**src/rtl/spi_slave_if.sv**
```systemverilog
// SPI slave pin and host-side handshake bundle.
`timescale 1ns/1ps

interface spi_slave_if #(
  parameter int unsigned DATA_WIDTH = 8
);
  // Serial side, driven by the SPI master
  logic                  spi_clk;
  logic                  cs;
  logic                  mosi;
  logic                  miso;
  logic                  miso_oe;

  // Host side, toward the local system
  logic [DATA_WIDTH-1:0] tx_data;
  logic                  tx_load;
  logic [DATA_WIDTH-1:0] data_rd;
  logic                  rx_valid;
  logic                  rx_ack;
  logic                  overrun;
  logic                  frame_err;

  modport slave (
    input  spi_clk, cs, mosi, tx_data, rx_ack,
    output miso, miso_oe, tx_load, data_rd, rx_valid, overrun, frame_err
  );

  modport master (
    output spi_clk, cs, mosi, tx_data, rx_ack,
    input  miso, miso_oe, tx_load, data_rd, rx_valid, overrun, frame_err
  );
endinterface

```
**src/rtl/spi_slave.sv**
```systemverilog
// SPI slave, all four CPOL/CPHA modes, MSB first, oversampled by clk.
// spi_clk/cs/mosi are synchronized into the clk domain and edge-detected;
// spi_clk must run at clk/8 or slower. DATA_WIDTH must not exceed 15
// (4-bit bit counter) and SYNC_STAGES must be at least 2.
`timescale 1ns/1ps

module spi_slave #(
  parameter int unsigned DATA_WIDTH  = 8,
  parameter int unsigned SYNC_STAGES = 2
) (
  input  logic       clk,
  input  logic       reset,
  input  logic       polarity,
  input  logic       phase,
  spi_slave_if.slave bus,
  output logic [1:0] state,
  output logic [3:0] count
);

  localparam logic [1:0] S_IDLE   = 2'd0;
  localparam logic [1:0] S_ACTIVE = 2'd1;
  localparam logic [1:0] S_DONE   = 2'd2;

  localparam logic [3:0] CNT_FULL = 4'(DATA_WIDTH);

  logic [SYNC_STAGES-1:0] sclk_sync;
  logic [SYNC_STAGES-1:0] cs_sync;
  logic [SYNC_STAGES-1:0] mosi_sync;

  logic sclk_s, cs_s, mosi_s;
  logic sclk_d, cs_d;

  logic sclk_rise, sclk_fall;
  logic cs_rise, cs_fall;
  logic lead_edge, trail_edge;
  logic sample_edge, shift_edge;

  logic cpol, cpha;

  logic [DATA_WIDTH-1:0] tx_sr;
  logic [DATA_WIDTH-1:0] rx_sr;
  logic [DATA_WIDTH-1:0] data_rd_r;

  logic miso_oe_r;
  logic tx_load_r;
  logic rx_valid_r;
  logic overrun_r;
  logic frame_err_r;

  assign sclk_s = sclk_sync[SYNC_STAGES-1];
  assign cs_s   = cs_sync[SYNC_STAGES-1];
  assign mosi_s = mosi_sync[SYNC_STAGES-1];

  // Synchronizer chains plus one-cycle-delayed copies for edge detection.
  // cs resets to 0 (asserted) so a cs that is already low at reset release
  // never looks like a falling edge; a fresh high-to-low toggle is required.
  always_ff @(posedge clk or negedge reset) begin
    if (!reset) begin
      sclk_sync <= '0;
      cs_sync   <= '0;
      mosi_sync <= '0;
      sclk_d    <= 1'b0;
      cs_d      <= 1'b0;
    end else begin
      sclk_sync <= {sclk_sync[SYNC_STAGES-2:0], bus.spi_clk};
      cs_sync   <= {cs_sync[SYNC_STAGES-2:0], bus.cs};
      mosi_sync <= {mosi_sync[SYNC_STAGES-2:0], bus.mosi};
      sclk_d    <= sclk_s;
      cs_d      <= cs_s;
    end
  end

  // Edge classification for the mode latched at the start of the frame
  always_comb begin
    sclk_rise   = sclk_s & ~sclk_d;
    sclk_fall   = ~sclk_s & sclk_d;
    cs_rise     = cs_s & ~cs_d;
    cs_fall     = ~cs_s & cs_d;
    lead_edge   = ~cs_s & (cpol ? sclk_fall : sclk_rise);
    trail_edge  = ~cs_s & (cpol ? sclk_rise : sclk_fall);
    sample_edge = cpha ? trail_edge : lead_edge;
    shift_edge  = cpha ? lead_edge : trail_edge;
  end

  // Frame control FSM with transmit/receive shift registers
  always_ff @(posedge clk or negedge reset) begin
    if (!reset) begin
      state       <= S_IDLE;
      count       <= CNT_FULL;
      cpol        <= 1'b0;
      cpha        <= 1'b0;
      tx_sr       <= '0;
      rx_sr       <= '0;
      miso_oe_r   <= 1'b0;
      tx_load_r   <= 1'b0;
      frame_err_r <= 1'b0;
    end else begin
      tx_load_r   <= 1'b0;
      frame_err_r <= 1'b0;
      if (cs_rise) begin
        if (count != CNT_FULL && count != 4'd0) begin
          frame_err_r <= 1'b1;
        end
        state     <= S_IDLE;
        count     <= CNT_FULL;
        tx_sr     <= '0;
        rx_sr     <= '0;
        miso_oe_r <= 1'b0;
      end else begin
        case (state)
          S_IDLE: begin
            if (cs_fall) begin
              state     <= S_ACTIVE;
              cpol      <= polarity;
              cpha      <= phase;
              count     <= CNT_FULL;
              tx_sr     <= bus.tx_data;
              rx_sr     <= '0;
              tx_load_r <= 1'b1;
              miso_oe_r <= 1'b1;
            end
          end
          S_ACTIVE: begin
            if (sample_edge) begin
              rx_sr <= {rx_sr[DATA_WIDTH-2:0], mosi_s};
              count <= count - 4'd1;
              if (count == 4'd1) begin
                state <= S_DONE;
              end
            end else if (shift_edge && count != CNT_FULL) begin
              // A shift edge before any bit of this byte was sampled belongs
              // to the previous byte (CPHA=0) or is the edge that presents
              // the MSB (CPHA=1); either way the freshly loaded MSB must stay.
              tx_sr <= {tx_sr[DATA_WIDTH-2:0], 1'b0};
            end
          end
          S_DONE: begin
            state     <= S_ACTIVE;
            count     <= CNT_FULL;
            tx_sr     <= bus.tx_data;
            tx_load_r <= 1'b1;
          end
          default: begin
            state <= S_IDLE;
            count <= CNT_FULL;
          end
        endcase
      end
    end
  end

  // Host handoff: publish completed bytes, track acknowledge and overrun
  always_ff @(posedge clk or negedge reset) begin
    if (!reset) begin
      data_rd_r  <= '0;
      rx_valid_r <= 1'b0;
      overrun_r  <= 1'b0;
    end else begin
      overrun_r <= 1'b0;
      if (state == S_DONE) begin
        data_rd_r  <= rx_sr;
        rx_valid_r <= 1'b1;
        overrun_r  <= rx_valid_r & ~bus.rx_ack;
      end else if (bus.rx_ack && rx_valid_r) begin
        rx_valid_r <= 1'b0;
      end
    end
  end

  assign bus.miso      = miso_oe_r ? tx_sr[DATA_WIDTH-1] : 1'b1;
  assign bus.miso_oe   = miso_oe_r;
  assign bus.tx_load   = tx_load_r;
  assign bus.data_rd   = data_rd_r;
  assign bus.rx_valid  = rx_valid_r;
  assign bus.overrun   = overrun_r;
  assign bus.frame_err = frame_err_r;

endmodule

```
**src/flat_wrapper.sv**
```systemverilog
// flat-port wrapper written by rule: the top's interface ports become plain ports
module spi_slave_flat 
#(
  parameter int unsigned DATA_WIDTH  = 8,
  parameter int unsigned SYNC_STAGES = 2
)
  (clk, reset, polarity, phase, state, count, bus_spi_clk, bus_cs, bus_mosi, bus_tx_data, bus_rx_ack, bus_miso, bus_miso_oe, bus_tx_load, bus_data_rd, bus_rx_valid, bus_overrun, bus_frame_err);
  spi_slave_if #(.DATA_WIDTH(DATA_WIDTH)) bus_i ();
  input  logic clk;
  input  logic reset;
  input  logic polarity;
  input  logic phase;
  output logic [1:0] state;
  output logic [3:0] count;
  input wire logic [$bits(bus_i.spi_clk)-1:0] bus_spi_clk;
  input wire logic [$bits(bus_i.cs)-1:0] bus_cs;
  input wire logic [$bits(bus_i.mosi)-1:0] bus_mosi;
  input wire logic [$bits(bus_i.tx_data)-1:0] bus_tx_data;
  input wire logic [$bits(bus_i.rx_ack)-1:0] bus_rx_ack;
  output wire logic [$bits(bus_i.miso)-1:0] bus_miso;
  output wire logic [$bits(bus_i.miso_oe)-1:0] bus_miso_oe;
  output wire logic [$bits(bus_i.tx_load)-1:0] bus_tx_load;
  output wire logic [$bits(bus_i.data_rd)-1:0] bus_data_rd;
  output wire logic [$bits(bus_i.rx_valid)-1:0] bus_rx_valid;
  output wire logic [$bits(bus_i.overrun)-1:0] bus_overrun;
  output wire logic [$bits(bus_i.frame_err)-1:0] bus_frame_err;
  assign bus_i.spi_clk = bus_spi_clk;
  assign bus_i.cs = bus_cs;
  assign bus_i.mosi = bus_mosi;
  assign bus_i.tx_data = bus_tx_data;
  assign bus_i.rx_ack = bus_rx_ack;
  assign bus_miso = bus_i.miso;
  assign bus_miso_oe = bus_i.miso_oe;
  assign bus_tx_load = bus_i.tx_load;
  assign bus_data_rd = bus_i.data_rd;
  assign bus_rx_valid = bus_i.rx_valid;
  assign bus_overrun = bus_i.overrun;
  assign bus_frame_err = bus_i.frame_err;
  spi_slave #(.DATA_WIDTH(DATA_WIDTH), .SYNC_STAGES(SYNC_STAGES)) u_core (.clk(clk), .reset(reset), .polarity(polarity), .phase(phase), .bus(bus_i), .state(state), .count(count));
endmodule
```
**config.mk**
```make
export PLATFORM = ihp-sg13g2
export DESIGN_NAME = spi_slave_flat
export DESIGN_NICKNAME = d
export VERILOG_FILES = /design/src/rtl/spi_slave_if.sv /design/src/rtl/spi_slave.sv /design/src/flat_wrapper.sv
export SDC_FILE = /design/constraint.sdc
export NUM_CORES = 1
export LEC_CHECK = 0
export BUFFER_PORTS_ARGS = -buffer_cell sg13g2_buf_2
export CAP_MARGIN = 20
export CORE_MARGIN = 20
export CORE_UTILIZATION = 30
export DETAILED_ROUTE_END_ITERATION = 10
export SYNTH_ARGS = -nofsm -noshare
export SYNTH_HDL_FRONTEND = slang
export SYNTH_SLANG_ARGS = --single-unit
```
**constraint.sdc**
```tcl
create_clock -name clk -period 1.1 [get_ports clk]
set_input_delay 0.165 -clock clk [delete_from_list [all_inputs] [get_ports clk]]
set_output_delay 0.165 -clock clk [all_outputs]
set_load 0.005 [all_outputs]
```
==> reports/metrics.csv, run 1 <==
metric,value,unit
outcome,"complete, but fails checks",
violations,setup timing,
cts_tree,done,
drtPass1Iterations,4,
cap_violations,0,
start_util,0.3139,
track_usage,0.03776,
gp_congestion,0.5005,
relSlewSlack,0.8877,
wl_metal4,122,um
dpl_cell_area,4108,um2
crit_start,u_core.cpol,
hp-class,input port to flop,
areaGrowthSynthToFinish,19.52,%
layout_common_cells,"43 x dfrbpq_1, 38 x buf_2, 29 x nand2_1",
antenna_found_initial,0,
metal3_wirelength,2.924,mm
htree_levels,3,
hpwl,4.600,mm
wl_metal2,2.885,mm
power,3.559,mW
fin_ws,-6.115,ps
clk_pin_slew,40,ps
vias_per_cell,5.634,
die_area,22600,um2
boundaryPins,36,
fp.dieW,150.3,um
grt_pass1_vias,1494,
vias,1476,
fin_crit_sh,1.006,
fanout_violations,0,
routed_wl,5.944,mm
coreArea,11630,um2
synth_comb_area_leader,simple AND/OR/NAND/NOR gates,
rr_startpoint,u_core.cpol,
synthMuxAreaShare,0.07005,
synth_area_per_cell,19.43,um2
cts_root_buffer,buf_4,
ys_warn_count,1,
period_needed,1106,ps
critPathCaptureType,flop,
power_leakage,473.3,nW
drtIter0Drc,61,
slew_violations,0,
synth_fp_nets,204,
power_density,815.2,nW/um2
hold_viol,0,
drcViolationCount,0,
wl_per_cell,22.69,um
numCtsBuffers,9,
grt_setup_unrepaired,true,
num_rows,28,
finalSetupViolCount,1,
taps,0,
critPathMaxFanout,8,
ys_ff_latch,45,
fin_nets,277,
setup.worst_path.start_class,flop,
syn_area,3652,um2
synth_cell_types,27,
cp.required,1200,ps
diodes,0,
hp-start,bus_tx_data[0],
critPathKind,flop to flop,
die_h,150.3,um
pre_cts_ws,-13.54,ps
yosys.area_share.simple,0.1615,
arrival,1200,ps
grt_start_max_net_pins,9,
drive_gt1_frac,0.2710,
synth_compound_area_frac,0.1098,
fin_area,4365,um2
yosys.area_share.xor_xnor,0.003974,
ant_nets,0,
fin_skew,1.810,ps
ir_drop,9.234,mV
worst_pin_slew,281.5,ps
clockBufferDepth,2,
ys_seq_area_frac,0.6036,
synthCells,188,
insertion_delay,230,ps
grt_pass1_wl,9.057,mm
top_layer,Metal5,
port_buffers,35,
clock_sinks,45,
fmax,904.1,MHz
layout_commonest_cell,dfrbpq_1,
overflow,0,
## cells by family (layout without fill, tap and decap cells)
family / Yosys count / in the layout
compound gates: 43 / 43
xor+xnor: 1 / 1
buf+inv: 18 / 92
flops: 45 / 45
mux: 14 / 14
simple gates: 67 / 67
## sequential cells by signal, indices dropped and copies added (netlist names), 2 cells and up
| register | flops |
|---|---|
| u_core.tx_sr | 8 |
| u_core.sclk_sync | 2 |
| u_core.state | 2 |
| u_core.bus.data_rd | 8 |
| u_core.cs_sync | 2 |
| u_core.rx_sr | 8 |
| u_core.count | 4 |
| u_core.mosi_sync | 2 |
## power by group
group	internal (mW)	switching (mW)
Combinational	0.247	0.208
Clock	0.309	0.348
Sequential	2.39	0.0589
Total	2.94	0.615
## worst paths after layout
check                                      end  slack, ps  depth (start not counted)
max                            u_core.count[1]         -6                          6
min                            u_core.tx_sr[0]        110                          3
max reg2reg                    u_core.count[1]         -6                          6
min reg2reg                  u_core.cs_sync[1]        200                          0
max in group asynchronous      u_core.rx_sr[1]        570                          3
min in group asynchronous  u_core.sclk_sync[0]        200                          1
## per-layer routing
layer,global-route usage,vias up
Metal5,0,-
Metal2,0.08547,638
Metal1,-,815
Metal3,0.06734,21
Metal4,0,2
## repair_timing
item / 4_1_cts / 5_1_grt
hold buffers: 0 / 3
setup endpoints to repair: 13 / 20
pin swaps: 1 / 4
endpoints found under the hold margin: 0 / 3
setup buffers: 0 / 4
gates resized for setup: 2 / 8
## final cells by class
cell class	instances	area, um2
Fill cell	751	7268
Clock buffer	9	130.6
Sequential cell	45	2208
Inverter	11	59.88
Multi-Input combinational cell	125	1288
Timing Repair Buffer	69	662.3
Clock inverter	3	16.33
## per-stage QoR
stage          setup TNS (ps)  utilization  hold slack, ps  cells
6_report               -6.115       0.3752           107.4    262
5_1_grt                -668.5       0.3752           78.96    262
4_1_cts                     0       0.3665           4.631    255
3_5_place_dp           -42.44       0.3531           184.8    243
3_3_place_gp                0       0.3531           183.7    243
2_1_floorplan               0            -           183.6    188
## Yosys cell counts
library cell	count	area [um2]
dfrbpq_1	45	2204
nand2_1	33	239.5
o21ai_1	26	235.9
a21oi_1	14	127.0
mux2_1	13	235.9
inv_1	11	59.88
nor2_1	7	50.80
nand2b_1	5	45.36
nor2b_1	5	45.36
buf_4	3	43.55
nor2b_2	3	38.10
nor3_1	3	27.22
buf_1	2	14.52
nand2b_2	2	29.03
nand3_1	2	18.14
nor2_2	2	21.77
nor3_2	2	32.66
a21o_1	1	12.70
a221oi_1	1	14.52
a22oi_1	1	10.85
buf_16	1	45.36
buf_8	1	23.59
mux2_2	1	19.96
nor4_1	1	10.89
nor4_2	1	21.77
or2_1	1	9.072
xor2_1	1	14.52
## worst max-delay path: stages, from the launching register on
cell and delay, ps:
dfrbpq_2 190, xor2_1 180, mux2_2 250, nor3_2 140, buf_8 120, nand2_2 50
o21ai_1 50
Power figures use the tool's default switching activity.
==> inputs of run 2 (changes only) <==
--- a/config.mk
+++ b/config.mk
@@ -10,6 +10,7 @@
 export CORE_MARGIN = 20
 export CORE_UTILIZATION = 30
 export DETAILED_ROUTE_END_ITERATION = 10
+export RECOVER_POWER = 50
 export SYNTH_ARGS = -nofsm -noshare
 export SYNTH_HDL_FRONTEND = slang
 export SYNTH_SLANG_ARGS = --single-unit
==> reports/metrics.csv, run 2 (synthesis results as in run 1) <==
metric,value,unit,change
cp.required,1200,ps,about the same
fin_ws,-6.326,ps,-0.2104 ps
vias,1475,,-0.068%
ant_nets,0,,unchanged
num_rows,28,,unchanged
grt_pass1_wl,9.057,mm,unchanged
layout_common_cells,"43 x dfrbpq_1, 35 x buf_2, 29 x nand2_1, 29 x buf_1, 26 x o21ai_1",,
slew_violations,0,,unchanged
wl_per_cell,22.73,um,+0.19%
pre_cts_ws,-13.54,ps,unchanged
cts_tree,done,,
finalSetupViolCount,1,,unchanged
cap_violations,0,,unchanged
cp_slowest_cell,mux2_2,,
diodes,0,,unchanged
setup.worst_path.start_class,flop,,
clock_sinks,45,,unchanged
boundaryPins,36,,unchanged
port_buffers,35,,unchanged
routed_wl,5.955,mm,+0.19%
start_util,0.3139,,unchanged
fin_nets,277,,unchanged
vias_per_cell,5.630,,about the same
antenna_found_initial,0,,unchanged
taps,0,,unchanged
layout_commonest_cell,dfrbpq_1,,
drtIter0Drc,63,,+3.3%
critPathKind,flop to flop,,
coreArea,11630,um2,unchanged
insertion_delay,230,ps,about the same
track_usage,0.03776,,unchanged
hp-class,input port to flop,,
grt_start_max_net_pins,9,,unchanged
critPathCaptureType,flop,,
grt_setup_unrepaired,true,,
power_leakage,473.9,nW,+0.13%
outcome,"complete, but fails checks",,
cts_root_buffer,buf_4,,
path_delay_family,multiplexers,,
hpwl,4.600,mm,unchanged
die_area,22600,um2,unchanged
cp_slowest_stage_delay,250,ps,about the same
fp.dieW,150.3,um,unchanged
critPathMaxFanout,8,,unchanged
fanout_violations,0,,unchanged
die_h,150.3,um,unchanged
numCtsBuffers,9,,unchanged
ir_drop,11.10,mV,+20%
crit_chain,xor2_1 -> mux2_2 -> nor3_2 -> buf_8 -> nand2_2 -> o21ai_1,,
power_density,820.8,nW/um2,+0.68%
fmax,903.9,MHz,about the same
htree_levels,3,,unchanged
critPathBufInv,1,,unchanged
relSlewSlack,0.8877,,about the same
grt_pass1_vias,1494,,unchanged
fin_util,0.3720,,-0.003275
drive_gt1_frac,0.2519,,-0.01908
worst_pin_slew,281.6,ps,+0.01669 ps
period_needed,1106,ps,+0.2104 ps
violations,setup timing,,
clockBufferDepth,2,,unchanged
fillCellCount,755,,+0.53%
areaGrowthSynthToFinish,18.48,%,
hold_viol,0,,unchanged
drcViolationCount,0,,unchanged
overflow,0,,unchanged
fin_crit_sh,1.006,,about the same
clk_pin_slew,40,ps,about the same
fin_skew,1.817,ps,+0.006310 ps
arrival,1200,ps,about the same
gp_congestion,0.5005,,unchanged
drtPass1Iterations,4,,unchanged
## run 2: cell types whose count changed in the layout (fill, tap and decap cells not counted)
cell	delta
buf_1	+5
buf_2	-3
buf_8	-2
## run 2: worst paths after layout
check | startpoint | endpoint | slack [ps] | cells after the start
min in group asynchronous | reset | u_core.bus.miso_oe | 280 | 1
min reg2reg | u_core.cs_sync[0] | u_core.cs_sync[1] | 200 | 0
min | bus_tx_data[0] | u_core.tx_sr[0] | 110 | 3
max | u_core.cpol | u_core.count[1] | -6 | 6
max reg2reg | u_core.cpol | u_core.count[1] | -6 | 6
max in group asynchronous | reset | u_core.rx_sr[1] | 360 | 3
## run 2: metrics by stage
| stage | instances | TNS (ps) | hold WS [ps] | area (um2) | power [mW] |
|---|---|---|---|---|---|
| finish | 262 | -6.326 | 107.6 | 4327 | 3.552 |
| global route | 262 | -670.7 | 78.96 | 4327 | 3.694 |
| CTS | 255 | 0 | 4.631 | 4264 | 3.572 |
| detailed placement | 243 | -42.44 | 184.8 | 4108 | 2.905 |
| global placement | 243 | 0 | 183.7 | 4108 | 2.897 |
| floorplan | 188 | 0 | 183.6 | 3652 | 2.741 |
## run 2: final cells by class
class | count | area, um2 | share of cell area
sequential | 45 | 2208 | 0.5103
multi-input combinational | 125 | 1288 | 0.2977
timing repair buffer | 69 | 624.2 | 0.1442
clock buffer | 9 | 130.6 | 0.03019
inverter | 11 | 59.88 | 0.01384
clock inverter | 3 | 16.33 | 0.003774
## run 2: per-layer routing
metal	GRT usage	routed length, um
Metal2	0.08547	2888
Metal3	0.06734	2927
Metal4	0	128
Metal5	0	11
## run 2: what timing repair did
| item | 4_1_cts | 5_1_grt |
|---|---|---|
| setup buffers | 0 | 4 |
| pin swaps | 1 | 4 |
| endpoints found under the hold margin | 0 | 3 |
| endpoints found under the setup margin | 13 | 20 |
| gates resized for setup | 2 | 8 |
| hold buffers | 0 | 3 |
## run 2: power by group
group,internal [mW],switching (mW)
Clock,0.309,0.349
Combinational,0.240,0.207
Sequential,2.39,0.0589
## run 2: worst register-to-register path: cells and delay by family, from the launching register on
| kind | cells | stage delay (ps) |
|---|---|---|
| AOI/OAI and AO/OA | 1 | 50 |
| xor gates and xnor gates | 1 | 180 |
| buffers and inverters | 1 | 120 |
| DFF | 1 | 190 |
| muxes | 1 | 250 |
| and+or+nand+nor | 2 | 190 |
